$ cat src/rtl/program_loader_if.sv
// Program loader bus: byte-stream input, instruction-memory write port and
// core control/status. The loader is the master; the environment is the slave.
interface program_loader_if;
    logic        load_start;
    logic        rx_valid;
    logic [7:0]  rx_data;
    logic        rx_ready;
    logic        imem_we;
    logic [63:0] imem_addr;
    logic [31:0] imem_wdata;
    logic        core_reset;
    logic        done;
    logic        error;

    modport master (
        input  load_start, rx_valid, rx_data,
        output rx_ready, imem_we, imem_addr, imem_wdata, core_reset, done, error
    );

    modport slave (
        output load_start, rx_valid, rx_data,
        input  rx_ready, imem_we, imem_addr, imem_wdata, core_reset, done, error
    );
endinterface

$ cat src/rtl/program_loader.sv
// Program loader: receives a length-prefixed little-endian byte stream, writes
// the assembled 32-bit words into instruction memory and holds the core in
// reset until the whole program has been written.
module program_loader #(
    parameter int unsigned IMEM_WORDS = 64,
    parameter logic [63:0] BASE_ADDR  = 64'd0
) (
    input logic              clk,
    input logic              reset,
    program_loader_if.master bus
);

    typedef enum logic [2:0] {
        StIdle,
        StLenLo,
        StLenHi,
        StData,
        StWrite,
        StDone,
        StErr
    } state_e;

    state_e      state_q, state_d;
    logic [15:0] len_q, len_d;
    logic [15:0] word_cnt_q, word_cnt_d;
    logic [1:0]  byte_cnt_q, byte_cnt_d;
    logic [31:0] word_q, word_d;

    logic        accept;
    logic [15:0] hdr_len;
    logic [15:0] word_cnt_inc;

    assign accept       = bus.rx_valid & bus.rx_ready;
    assign hdr_len      = {bus.rx_data, len_q[7:0]};
    assign word_cnt_inc = word_cnt_q + 16'd1;

    // State and datapath registers; reset wins over any same-cycle traffic.
    always_ff @(posedge clk) begin
        if (reset) begin
            state_q    <= StIdle;
            len_q      <= '0;
            word_cnt_q <= '0;
            byte_cnt_q <= '0;
            word_q     <= '0;
        end else begin
            state_q    <= state_d;
            len_q      <= len_d;
            word_cnt_q <= word_cnt_d;
            byte_cnt_q <= byte_cnt_d;
            word_q     <= word_d;
        end
    end

    // Next-state logic: header capture, word assembly and write sequencing.
    always_comb begin
        state_d    = state_q;
        len_d      = len_q;
        word_cnt_d = word_cnt_q;
        byte_cnt_d = byte_cnt_q;
        word_d     = word_q;

        unique case (state_q)
            StIdle, StDone, StErr: begin
                if (bus.load_start) begin
                    state_d = StLenLo;
                end
            end
            StLenLo: begin
                if (accept) begin
                    len_d   = {8'h00, bus.rx_data};
                    state_d = StLenHi;
                end
            end
            StLenHi: begin
                if (accept) begin
                    len_d = hdr_len;
                    if ((hdr_len == 16'd0) || (32'(hdr_len) > IMEM_WORDS)) begin
                        state_d = StErr;
                    end else begin
                        state_d    = StData;
                        word_cnt_d = '0;
                        byte_cnt_d = '0;
                    end
                end
            end
            StData: begin
                if (accept) begin
                    word_d[{byte_cnt_q, 3'b000} +: 8] = bus.rx_data;
                    byte_cnt_d                        = byte_cnt_q + 2'd1;
                    if (byte_cnt_q == 2'd3) begin
                        state_d = StWrite;
                    end
                end
            end
            StWrite: begin
                // Address/data were presented this cycle using the old count.
                word_cnt_d = word_cnt_inc;
                byte_cnt_d = '0;
                state_d    = (word_cnt_inc == len_q) ? StDone : StData;
            end
            default: begin
                state_d = StIdle;
            end
        endcase
    end

    assign bus.rx_ready   = (state_q == StLenLo) || (state_q == StLenHi) || (state_q == StData);
    assign bus.imem_we    = (state_q == StWrite);
    // Registered sources only, so both stay stable between clock edges.
    assign bus.imem_addr  = BASE_ADDR + {46'd0, word_cnt_q, 2'b00};
    assign bus.imem_wdata = word_q;
    assign bus.core_reset = (state_q != StDone);
    assign bus.done       = (state_q == StDone);
    assign bus.error      = (state_q == StErr);

endmodule

$ cat src/flat_wrapper.sv
// flat-port wrapper written by rule: the top's interface ports become plain ports
module program_loader_flat 
#(
    parameter int unsigned IMEM_WORDS = 64,
    parameter logic [63:0] BASE_ADDR  = 64'd0
)
  (clk, reset, bus_load_start, bus_rx_valid, bus_rx_data, bus_rx_ready, bus_imem_we, bus_imem_addr, bus_imem_wdata, bus_core_reset, bus_done, bus_error);
  program_loader_if bus_i ();
  input logic clk;
  input logic reset;
  input wire logic [$bits(bus_i.load_start)-1:0] bus_load_start;
  input wire logic [$bits(bus_i.rx_valid)-1:0] bus_rx_valid;
  input wire logic [$bits(bus_i.rx_data)-1:0] bus_rx_data;
  output wire logic [$bits(bus_i.rx_ready)-1:0] bus_rx_ready;
  output wire logic [$bits(bus_i.imem_we)-1:0] bus_imem_we;
  output wire logic [$bits(bus_i.imem_addr)-1:0] bus_imem_addr;
  output wire logic [$bits(bus_i.imem_wdata)-1:0] bus_imem_wdata;
  output wire logic [$bits(bus_i.core_reset)-1:0] bus_core_reset;
  output wire logic [$bits(bus_i.done)-1:0] bus_done;
  output wire logic [$bits(bus_i.error)-1:0] bus_error;
  assign bus_i.load_start = bus_load_start;
  assign bus_i.rx_valid = bus_rx_valid;
  assign bus_i.rx_data = bus_rx_data;
  assign bus_rx_ready = bus_i.rx_ready;
  assign bus_imem_we = bus_i.imem_we;
  assign bus_imem_addr = bus_i.imem_addr;
  assign bus_imem_wdata = bus_i.imem_wdata;
  assign bus_core_reset = bus_i.core_reset;
  assign bus_done = bus_i.done;
  assign bus_error = bus_i.error;
  program_loader #(.IMEM_WORDS(IMEM_WORDS), .BASE_ADDR(BASE_ADDR)) u_core (.clk(clk), .reset(reset), .bus(bus_i));
endmodule
$ cat config.mk
export PLATFORM = asap7
export DESIGN_NAME = program_loader_flat
export DESIGN_NICKNAME = d
export VERILOG_FILES = /design/src/rtl/program_loader_if.sv /design/src/rtl/program_loader.sv /design/src/flat_wrapper.sv
export SDC_FILE = /design/constraint.sdc
export NUM_CORES = 1
export LEC_CHECK = 0
export ABC_CLOCK_PERIOD_IN_PS = 730
export BUFFER_PORTS_ARGS = -buffer_cell BUFx2_ASAP7_75t_R
export CAP_MARGIN = 20
export CORE_ASPECT_RATIO = 1.25
export CORE_MARGIN = 1.2
export CORE_UTILIZATION = 40
export CORNER = BC
export DETAILED_ROUTE_END_ITERATION = 10
export GPL_TIMING_DRIVEN = 0
export MAX_ROUTING_LAYER = M5
export PLACE_DENSITY_LB_ADDON = 0.3
export SLEW_MARGIN = 20
export SYNTH_ARGS = -nofsm -noshare
export SYNTH_HDL_FRONTEND = slang
export SYNTH_SLANG_ARGS = --single-unit
$ cat constraint.sdc
# times in ps, capacitances in fF
create_clock -name clk -period 730 [get_ports clk]
set_input_delay 73 -clock clk [delete_from_list [all_inputs] [get_ports clk]]
set_output_delay 73 -clock clk [all_outputs]
set_load 3 [all_outputs]
---- After elaboration in Yosys (flattened, before gate mapping) ----
Index checks and enable logic that the tools add are counted.
word-level totals
  bits in registers ....................... 69
  input bits .............................. 12
  output and inout port bits .............. 101
  word-level logic and storage cells ...... 63
operators by class
  add/sub/neg operators ................... 3
  order comparisons ....................... 1
  equal/unequal tests ..................... 15
  shift operators ......................... 2
  multiplexer cells ....................... 19
  bitwise logic cells ..................... 2
  reduce and logical (&&, ||, !) cells .... 15
operators by type and width
  kind                    number
  $mux 16                 4
  $pmux 16 s2             2
  $bwmux 32               1
  $shift 8x7->32 const A  1
  $shiftx 8x7->32         1
  $mux 3                  7
  $add 16x1->16 const B   1
  $eq 16x16->1            1
  $gt 16x7->1 const B     1
  $logic_not 16->1        1
  $pmux 3 s5              1
  $eq 3x3->1 const B      3
  $reduce_and 3->1        3
  $ne 2x1->1 const B      4
  $neg 5->7               1
  $eq 3x2->1 const B      2
  $mux 2                  3
  $pmux 2 s3              1
  $reduce_and 5->1        1
  $ne 2x2->1 const B      2
  $reduce_and 4->1        1
  $reduce_bool 2->1       2
  $eq 3x1->1 const B      1
  $logic_not 3->1         1
  9 further kinds         11

---- Logic depth before layout (Yosys ltp) ----
Gate-level depths: netlist (run 1).
  word-level depth ........................ 6
  gate-level depth with buffers ........... 8

---- Worst setup path after synthesis (run 1) ----
Ideal clock, no wire load.
  path type ............................... reg-to-reg
  start ................................... register u_core.word_cnt_q[2]
  end ..................................... register u_core.state_q[1]
  data arrival time ....................... 233.3 ps
  data required time ...................... 722.9 ps
  slack ................................... 489.6 ps
  stages on the path, launching flop included .. 9
  buffers on the path ..................... 2
  clock period less this slack ............ 240.4 ps
  cell sequence ........................... DFFHQNx1 > BUFx6f > OR4x2 > BUFx6f > OR4x2 > XNOR2x1 > AO21x1 > OR5x1 > AO21x2
on the way
  cells in the longest elaborated chain, start to end .. 4
RTL lines
  element                   RTL line              RTL
  start: declaration        program_loader.sv:25  logic [15:0] word_cnt_q, word_cnt_d;
  start signal: assignment  program_loader.sv:48  word_cnt_q <= word_cnt_d;
  $add 16x1->16             program_loader.sv:35  assign word_cnt_inc = word_cnt_q + 16'd1;
  $eq 16x16->1              program_loader.sv:99  state_d = (word_cnt_inc == len_q) ? StDone : StData;
  $mux 3                    program_loader.sv:99
  $pmux 3 s5                program_loader.sv:62  unique case (state_q)
  end signal: assignment    program_loader.sv:40  state_q <= StIdle;
  end signal: assignment    program_loader.sv:46  state_q <= state_d;
  end: declaration          program_loader.sv:23  state_e state_q, state_d;
No other way between the ends.
A chain may end at the register's enable or synchronous reset.

---- Worst setup path in the final report (run 1) ----
  start ................................... register u_core.state_q[0]
  end ..................................... output port bus_imem_we
on the way
  cells in the longest elaborated chain, start to end .. 1
RTL lines
  element           RTL line               RTL
  $eq 3x3->1        program_loader.sv:108  assign bus.imem_we = (state_q == StWrite);
  end: declaration  flat_wrapper.sv:15     output wire logic [$bits(bus_i.imem_we)-1:0] bus_imem_we;
No other way between the ends.

==> results by group, run 1 <==
Routing
  – Iteration-0 DRC Markers: 60
  – Drt first pass iters: 3
  – Via density: 6.089
  – Total Wirelength: 1314 µm
  – M3 wire len: 613 µm
  – WL/cell: 1.798 µm
  – Top routing layer in use: M5
  – M2 Wirelength: 548 µm
  – Via count of the routed design: 4,451
  – M4 wire len: 90 µm
  – Final ANT Viol Nets: 0
  – DRC: 0

Floorplan
  – Height of the die: 16.11 µm
  – Die area: 215.5 µm²
  – Chip Width: 13.37 µm
  – Site Rows: 50
  – I/O pins: 113
  – Core Box Area: 147.3 µm²
  – Initial Util: 40.87%

Worst setup path
  – CP cell instances: INVx1 > OR3x1 > INVx1 > BUFx2 > BUFx2
  – Maximum fanout along the worst path: 10
  – WP data arrival: 229 ps
  – FF-to-FF setup slack: 476 ps
  – Launching point of the worst reg2reg path: u_core.word_cnt_q[1]
  – Setup CP Type: flip-flop to primary output
  – Worst EP required: 657 ps
  – Worst path slowest cell: DFFHQNx1
  – Worst reg-to-reg path cell count: 8
  – CP Capture Type: primary output
  – CP startpoint kind: flip-flop
  – Crit path largest cell delay: 42 ps
  – Worst r2r dst: u_core.state_q[1]

Cells and area
  – Synthesis-to-layout area growth: 18.80%
  – Seq. cell area: 20.12 µm²
  – Layout cell share with drive strength beyond 1: 43.42%
  – Multi-input logic area: 30.55 µm²
  – FILL cells: 831
  – Diodes inserted: 0
  – Layout Cells excl Fill: 731
  – Final Util: 48.55%
  – Final nets: 639

Timing
  – Final WS setup: 427.9 ps
  – Max Freq: 3.310 GHz
  – Worst-Margin Slew: 49.03 ps
  – # setup viols final: 0
  – Setup TNS: 0 ps
  – Period utilization: 41.39%
  – RSZ-0062 raised after global routing: false
  – Max Slew Vio Count: 0
  – Final hold violation count: 0
  – Clock Skew: 3.016 ps
  – Minimum clock period: 302.1 ps
  – Slew HR: 84.68%
  – Fin Hold WS: 51.35 ps

GRT
  – Vias in the first global route: 4,193
  – Global-route wire length before repair: 2045 µm
  – Global Route Usage Sum: 9.597%
  – Total grt overflow: 0
  – Largest net degree at the start of global routing: 12

Placement
  – Final HPWL DP: 1006 µm
  – Placed insts: 716
  – IO buf count: 63
  – Place WS: 473.3 ps
  – RD Place Congestion: 0.5942

Synthesis
  – Top cells by area, synth: DFFHQNx1, BUFx2, OA211x2, NAND2x1, INVx1
  – Synth top area share: 33.43%
  – Top-count cell post-synth: BUFx2
  – Post-synth ARST share: 0%
  – Syn avg cell area: 0.1189 µm²
  – Post-synthesis cell type count: 38
  – Post-synthesis cell count: 506
  – Seq cells post-synth: 69
  – Top FF cell, synth: DFFHQNx1
  – Post-synth top cells: BUFx2, INVx1, DFFHQNx1
  – Sequential area share after synthesis: 33.43%
  – Synth Cell Area: 60.19 µm²
  – Yosys warnings: 1
  – Post-synth top area cell: DFFHQNx1

CTS
  – Setup bufs post-CTS: 0
  – TritonCTS clock tree: built
  – Worst-skew pair later-pin latency: 47 ps
  – PostCTS Resize Cnt: 0
  – Hold buffers post-CTS: 0
  – Clock buffer depth: 2
  – Num CTS Buffers: 9
  – Clock Sinks: 69
  – CTS clk-pin slew, worst paths: 16 ps
  – Root Driver: BUFx4
  – CTS H-tree lvls: 3

Power
  – Peak supply drop: 2.166 mV
  – PwrDens: 6289 nW/µm²
  – Leakage: 47.15 nW

Worst hold path
  – Hold path depth: 3
  – Hold crit path type: input port to flip-flop
  – Endpoint, Worst Hold: u_core.state_q[2]
  – Min-delay src: reset

Status
  – Outcome: complete, no violations

Run
  – Max-cap viol count: 0
[flip-flops by register name (all words and copies together), names as in the netlist]
signal	cells
u_core.state_q	3
u_core.word_cnt_q	16
u_core.len_q	16
u_core.bus.imem_wdata	32
u_core.byte_cnt_q	2
[report_power, final]
group          switching (mW)  total, mW  internal (mW)
sequential             0.0102      0.172          0.162
combinational          0.0925      0.171         0.0786
clock                  0.0520      0.107         0.0545
total                   0.155      0.450          0.295
[kinds of logic after synthesis]
| group | count (synthesis) | synth area share, % |
|---|---|---|
| flip-flops | 69 | 33.43 |
| AO/OA/AOI/OAI | 112 | 22.34 |
| buffers and inverters | 154 | 15.75 |
| XOR/XNOR | 20 | 5.354 |
| AND/OR/NAND/NOR | 150 | 23.06 |
| other | 1 | 0.07267 |
[area by class of cell]
class	count	area share [%]
well taps	100	4.078
multi-input cells	282	42.72
flip-flops and latches	69	28.14
clock buffers	13	2.202
repair buffers	63	6.423
inverters	71	4.343
plain buffers	83	8.911
clock inverters	2	0.2447
tie cells	48	2.936
[cells in the final DEF (no fill, tap or decap), drive strengths merged]
cell type  instances
INV               73
TIELO             48
AND5               1
OR5                5
AO31               1
OAI22              4
XOR2               7
OR2                5
NOR2              16
OR3               26
AO21              20
OAI21              4
AOI211             5
AND4               5
NOR3               3
OA21              13
AND3              10
NAND3              1
OA31               4
AO32               1
OR4                8
AND2              18
BUF              159
AO221              5
AOI21              8
OA211             45
NAND2             52
OA22               2
DFFHQN            69
XNOR2             13
[worst max-delay path, delay by kind of cell (launching register included)]
family	cells	cell delay [ps]
buffers and inverters	4	102
flip-flops	1	42
AND/OR/NAND/NOR	1	37
[per-stage QoR]
step                total power [mW]  cell area, µm²
finish                        0.4497           71.50
global route                  0.4631           71.50
CTS                           0.4510           71.50
detailed placement            0.3476           69.75
global placement              0.3463           69.75
floorplan                     0.3241           62.24
[worst max path at each step]
| stage | start | end | slack [ps] | cells past startpoint |
|---|---|---|---|---|
| final | u_core.state_q[0] | bus_imem_we | 428 | 5 |
| after floorplan | u_core.word_cnt_q[2] | u_core.state_q[1] | 490 | 8 |
| after global routing | u_core.state_q[0] | bus_imem_we | 418 | 5 |
| after detailed placement | u_core.word_cnt_q[1] | u_core.state_q[1] | 473 | 8 |
| after global placement | u_core.word_cnt_q[1] | u_core.state_q[1] | 474 | 8 |
| after CTS | u_core.state_q[0] | bus_imem_we | 427 | 5 |
[layer usage]
| metal | vias to the layer above | GRT usage, % |
|---|---|---|
| M1 | 1826 | - |
| M7 | - | - |
| M4 | 64 | 2.251 |
| M5 | 0 | 2.651 |
| M2 | 2331 | 16.52 |
| M3 | 230 | 14.55 |
| M6 | 0 | - |
(Power assumes the default switching activity.)
==> run 2: changes to the inputs <==
Settings changed: ABC_CLOCK_PERIOD_IN_PS 730 to 260.
Clock period 730 ps to 260 ps, I/O delays scaled along.
==> run 2 against run 1 <==
Effect of this change: core utilization about the same; largest cell class unchanged; clock power rose to 2.8 times the previous value; cell area barely moved; critical path type is now flip-flop to flip-flop; critical path depth increased by 3.
==> results by group, run 2 (synthesized netlist as in run 1, its figures left out) <==
Placement
  – Final HPWL DP: 1006 µm (unchanged)
  – RD Place Congestion: 0.5942 (unchanged)
  – IO buf count: 63 (unchanged)

Routing
  – Drt first pass iters: 3 (unchanged)
  – Via density: 6.082 (-0.11%)
  – Iteration-0 DRC Markers: 61 (+1.7%)
  – Via count of the routed design: 4,446 (-0.11%)
  – WL/cell: 1.796 µm (about the same)
  – Final ANT Viol Nets: 0 (unchanged)
  – Total Wirelength: 1313 µm (about the same)
  – DRC: 0 (unchanged)

Cells and area
  – Diodes inserted: 0 (unchanged)
  – Synthesis-to-layout area growth: 18.82% (about the same)
  – Layout cell share with drive strength beyond 1: 43.42% (unchanged)
  – Final nets: 639 (unchanged)
  – Most common cell after layout, fill and taps aside: BUFx2
  – Most frequent cells in the layout: BUFx2, INVx1, DFFHQNx1, NAND2x1, TIELOx1
  – Largest register FFs: 32 (unchanged)

CTS
  – Clock buffer depth: 2 (unchanged)
  – Clock Sinks: 69 (unchanged)
  – Worst-skew pair later-pin latency: 47 ps (about the same)
  – Hold buffers post-CTS: 0 (unchanged)
  – CTS clk-pin slew, worst paths: 16 ps (about the same)
  – Root Driver: BUFx4
  – TritonCTS clock tree: built
  – PostCTS Resize Cnt: 0 (unchanged)
  – Num CTS Buffers: 9 (unchanged)
  – Setup bufs post-CTS: 0 (unchanged)
  – CTS H-tree lvls: 3 (unchanged)

Worst hold path
  – Hold path depth: 3 (unchanged)
  – Hold crit path type: input port to flip-flop

Floorplan
  – Initial Util: 40.87% (unchanged)
  – I/O pins: 113 (unchanged)
  – Chip Width: 13.37 µm (unchanged)
  – Die area: 215.5 µm² (unchanged)
  – Site Rows: 50 (unchanged)
  – Height of the die: 16.11 µm (unchanged)
  – Core Box Area: 147.3 µm² (unchanged)

Worst setup path
  – CP Capture Type: flip-flop
  – WP data arrival: 300 ps (+71 ps)
  – CP startpoint kind: flip-flop
  – Setup CP Type: flip-flop to flip-flop
  – Worst EP required: 306 ps (-351 ps)
  – Worst reg-to-reg path cell count: 8 (unchanged)
  – FF-to-FF setup slack: 6 ps (-471 ps)
  – Maximum fanout along the worst path: 10 (unchanged)

GRT
  – Vias in the first global route: 4,193 (unchanged)
  – Largest net degree at the start of global routing: 12 (unchanged)
  – Total grt overflow: 0 (unchanged)
  – Global Route Usage Sum: 9.597% (unchanged)
  – Global-route wire length before repair: 2045 µm (unchanged)

Timing
  – Slew HR: 84.67% (about the same)
  – Setup TNS: 0 ps (unchanged)
  – Clock Skew: 3.042 ps (+0.02612 ps)
  – Max Slew Vio Count: 0 (unchanged)
  – Period utilization: 97.78%
  – # setup viols final: 0 (unchanged)
  – Minimum clock period: 254.2 ps
  – Final hold violation count: 0 (unchanged)
  – Worst-Margin Slew: 49.06 ps (+0.02673 ps)
  – RSZ-0062 raised after global routing: false
  – Max Freq: 3.933 GHz

Power
  – Gate power share: 38.1% (about the same)
  – PwrDens: 17,660 nW/µm² (+180%)
  – Sw Ratio: 34.39% (about the same)
  – Flop pwr share: 38.2% (about the same)
  – Net Sw Power: 434.4 µW (+180%)
  – Leakage: 47.19 nW (about the same)
  – Total chip power: 1.263 mW (+180%)
  – Peak supply drop: 6.079 mV (+180%)
  – Clock Power Share: 23.7% (about the same)
  – Pint: 828.8 µW (+180%)

Status
  – Outcome: complete, no violations

Run
  – Max-cap viol count: 0 (unchanged)
-- run 2: worst paths after layout --
check,from,end
worst max-delay path,u_core.word_cnt_q[1],u_core.state_q[1]
worst min-delay path,reset,u_core.state_q[2]
worst max register to register,u_core.word_cnt_q[1],u_core.state_q[1]
worst min register to register,u_core.byte_cnt_q[0],u_core.byte_cnt_q[0]
-- run 2: final cells by class --
type	count	area, µm²
buffer	83	6.386
timing repair buffer	63	4.593
fill	833	75.74
clock inverter	2	0.1750
tap	100	2.916
sequential	69	20.12
clock buffer	13	1.575
inverter	71	3.106
multi-input combinational	282	30.55
tie	48	2.100
-- run 2: stage by stage --
step	hold WS [ps]	cell area, µm²	util, %	worst slack [ps]	cells
after floorplan	31.09	62.24	-	19.64	553
after global placement	51.80	69.75	47.37	4.182	716
after detailed placement	52.21	69.75	47.37	3.308	716
after CTS	2.995	71.50	48.55	3.869	731
after global routing	2.791	71.51	48.56	0.4091	731
final	4.396	71.51	48.56	5.770	731
-- run 2: routing by layer --
metal | vias to the layer above | wire length (µm) | global-route usage [%]
M3 | 239 | 613 | 14.55
M4 | 64 | 91 | 2.251
M7 | - | 0 | -
M6 | 0 | 0 | -
M2 | 2317 | 548 | 16.52
M1 | 1826 | - | -
M5 | 0 | 61 | 2.651
-- run 2: critical path: stages (launching register included) --
cell and delay, ps:
DFFHQNx1 38, BUFx6f 18, OR4x2 41, BUFx6f 21, OA211x2 24, OA31x2 17, OR5x1 32, OR5x1 39
AO21x2 21
-- run 2: power by group through the flow --
stage / clock network, mW / registers [mW] / logic (mW)
after floorplan: 0 / 0.494 / 0.416
after global placement: 0 / 0.497 / 0.475
after detailed placement: 0 / 0.497 / 0.479
after CTS: 0.303 / 0.483 / 0.480
after global routing: 0.313 / 0.485 / 0.503
final: 0.299 / 0.483 / 0.481
==> run 3: changes to the inputs <==
Settings changed: CTS_BUF_LIST set to BUFx8_ASAP7_75t_R.
==> run 3 against run 2 <==
Effect of this change: count of clock-buffer cells in the layout fell by 3; clock power rose by 12%; die area did not move; cell count did not move; non-clock buffer count did not move; core utilization rose by 0.22 points; fmax fell by 0.33%; first-iteration DRC count rose by 82%; critical path type unchanged; largest power group unchanged.
==> results by group, run 3 (synthesized netlist as in run 1, its figures left out) <==
Status
  – Outcome: complete, no violations

Power
  – Gate power share: 37.0% (-1.1 points)
  – Sw Ratio: 33.93% (-0.45 points)
  – Peak supply drop: 5.835 mV (-4.0%)
  – PwrDens: 18,100 nW/µm² (+2.4%)
  – Clock Power Share: 25.7% (+2.0 points)
  – Pint: 858.7 µW (+3.6%)
  – Flop pwr share: 37.3% (-0.9 points)
  – Leakage: 47.49 nW (+0.64%)
  – Net Sw Power: 441.1 µW (+1.5%)

Floorplan
  – Chip Width: 13.37 µm (unchanged)
  – I/O pins: 113 (unchanged)
  – Height of the die: 16.11 µm (unchanged)
  – Core Box Area: 147.3 µm² (unchanged)
  – Initial Util: 40.87% (unchanged)
  – Die area: 215.5 µm² (unchanged)
  – Site Rows: 50 (unchanged)

Timing
  – Final hold violation count: 0 (unchanged)
  – RSZ-0062 raised after global routing: false
  – Minimum clock period: 255.1 ps (+0.8356 ps)
  – Period utilization: 98.10% (+0.32 points)
  – Max Slew Vio Count: 0 (unchanged)
  – Fin Hold WS: 12.30 ps (+7.902 ps)
  – Setup TNS: 0 ps (unchanged)
  – Clock Skew: 3.420 ps (+0.3781 ps)
  – # setup viols final: 0 (unchanged)
  – Worst-Margin Slew: 49.84 ps (+0.7825 ps)
  – Slew HR: 84.42% (-0.24 points)
  – Max Freq: 3.921 GHz (-0.33%)

Worst setup path
  – Levels on crit path: 8 (unchanged)
  – WP data arrival: 293 ps (-7 ps)
  – Worst path bufs/invs: 2 (unchanged)
  – Crit path launch: u_core.word_cnt_q[1]
  – Worst EP required: 297 ps (-8 ps)
  – CP Capture Type: flip-flop
  – Launching point of the worst reg2reg path: u_core.word_cnt_q[1]
  – CP top delay family: simple AND/OR/NAND/NOR gates
  – Worst r2r dst: u_core.state_q[1]
  – Worst path slowest cell: OR4x2
  – CP cell instances: BUFx6f > OR4x2 > BUFx6f > OA211x2 > OA31x2 > OR5x1 > OR5x1 > AO21x2
  – Setup crit end: u_core.state_q[1]
  – Maximum fanout along the worst path: 10 (unchanged)
  – CP startpoint kind: flip-flop
  – Worst reg-to-reg path cell count: 8 (unchanged)
  – Crit path largest cell delay: 40 ps (about the same)
  – FF-to-FF setup slack: 5 ps (about the same)
  – Setup CP Type: flip-flop to flip-flop

CTS
  – PostCTS Resize Cnt: 0 (unchanged)
  – Clock Sinks: 69 (unchanged)
  – CTS clk-pin slew, worst paths: 11 ps (-4 ps)
  – Worst-skew pair later-pin latency: 41 ps (-6 ps)
  – TritonCTS clock tree: built
  – Root Driver: BUFx8
  – Clock buffer depth: 2 (unchanged)
  – Setup bufs post-CTS: 0 (unchanged)
  – Hold buffers post-CTS: 0 (unchanged)
  – Num CTS Buffers: 9 (unchanged)
  – CTS H-tree lvls: 3 (unchanged)

Routing
  – Iteration-0 DRC Markers: 111 (+82%)
  – WL/cell: 1.793 µm (-0.15%)
  – DRC: 0 (unchanged)
  – Via density: 6.097 (+0.25%)
  – Drt first pass iters: 4 (+1)
  – Via count of the routed design: 4,457 (+0.25%)
  – Final ANT Viol Nets: 0 (unchanged)
  – Total Wirelength: 1311 µm (-0.15%)

Cells and area
  – Post-route cell area: 71.84 µm² (+0.45%)
  – Diodes inserted: 0 (unchanged)
  – Layout cell share with drive strength beyond 1: 43.26% (-0.16 points)
  – Most frequent cells in the layout: BUFx2, INVx1, DFFHQNx1, NAND2x1, TIELOx1
  – FILL cells: 825 (-0.96%)
  – Final nets: 639 (unchanged)
  – Synthesis-to-layout area growth: 19.36%
  – Most common cell after layout, fill and taps aside: BUFx2
  – Largest register FFs: 32 (unchanged)

Placement
  – IO buf count: 63 (unchanged)
  – RD Place Congestion: 0.5942 (unchanged)
  – Final HPWL DP: 1006 µm (unchanged)
  – Area after DPL: 69.75 µm² (unchanged)

Worst hold path
  – Hold crit path type: input port to flip-flop

GRT
  – Largest net degree at the start of global routing: 12 (unchanged)
  – Global Route Usage Sum: 9.514% (-0.083 points)
  – Global-route wire length before repair: 2046 µm (about the same)
  – Total grt overflow: 0 (unchanged)
  – Vias in the first global route: 4,188 (-0.12%)

Run
  – Max-cap viol count: 0 (unchanged)
[run 3: changes by cell type in the layout (fill, tap and decap cells not counted), sizes merged]
| cell | delta |
|---|---|
| BUF | -3 |
| INV | +3 |
[run 3: layer usage]
metal  GRT usage, %  routed length, µm  vias up
M6                -                  0        0
M4            1.977                 84       60
M7                -                  0        -
M5            2.484                 59        0
M2            16.52                547     2328
M1                -                  -     1826
M3            14.61                620      243
[run 3: worst min-delay path by stage]
| stage | startpoint | endpoint | cells after the start |
|---|---|---|---|
| floorplan | reset | u_core.state_q[2] | 2 |
| global placement | u_core.byte_cnt_q[0] | u_core.byte_cnt_q[0] | 1 |
| detailed placement | u_core.byte_cnt_q[0] | u_core.byte_cnt_q[0] | 1 |
| CTS | reset | u_core.state_q[2] | 3 |
| global route | reset | u_core.state_q[2] | 3 |
| finish | reset | u_core.state_q[2] | 3 |
[run 3: power groups by stage]
stage               Sequential [mW]  Clock (mW)  Combinational [mW]
floorplan                     0.494           0               0.416
global placement              0.497           0               0.475
detailed placement            0.497           0               0.479
CTS                           0.485       0.336               0.480
global route                  0.487       0.348               0.502
finish                        0.485       0.334               0.481
[run 3: layout make-up]
cell class | instances | area (µm²) | share of cell area, %
multi-input cells | 282 | 30.55 | 42.52
flip-flops and latches | 69 | 20.12 | 28.01
plain buffers | 83 | 6.371 | 8.869
repair buffers | 63 | 4.593 | 6.393
inverters | 71 | 3.106 | 4.323
well taps | 100 | 2.916 | 4.059
tie cells | 48 | 2.100 | 2.923
clock buffers | 10 | 1.750 | 2.436
clock inverters | 5 | 0.3353 | 0.4668
[run 3: worst reg2reg max path, delay by kind of cell, from the launching register on]
kind            cells  stage delay (ps)
flops               1               37
buf+inv             2               39
simple gates        3              113
compound gates      3               64
[run 3: through the flow]
stage          std cells  power, mW  utilization, %  worst slack, ps
2_1_floorplan        553     0.9099               -            19.64
3_3_place_gp         716     0.9724           47.37            4.182
3_5_place_dp         716     0.9760           47.37            3.308
4_1_cts              731      1.302           48.78            5.419
5_1_grt              731      1.338           48.78           0.3481
6_report             731      1.300           48.78            4.934
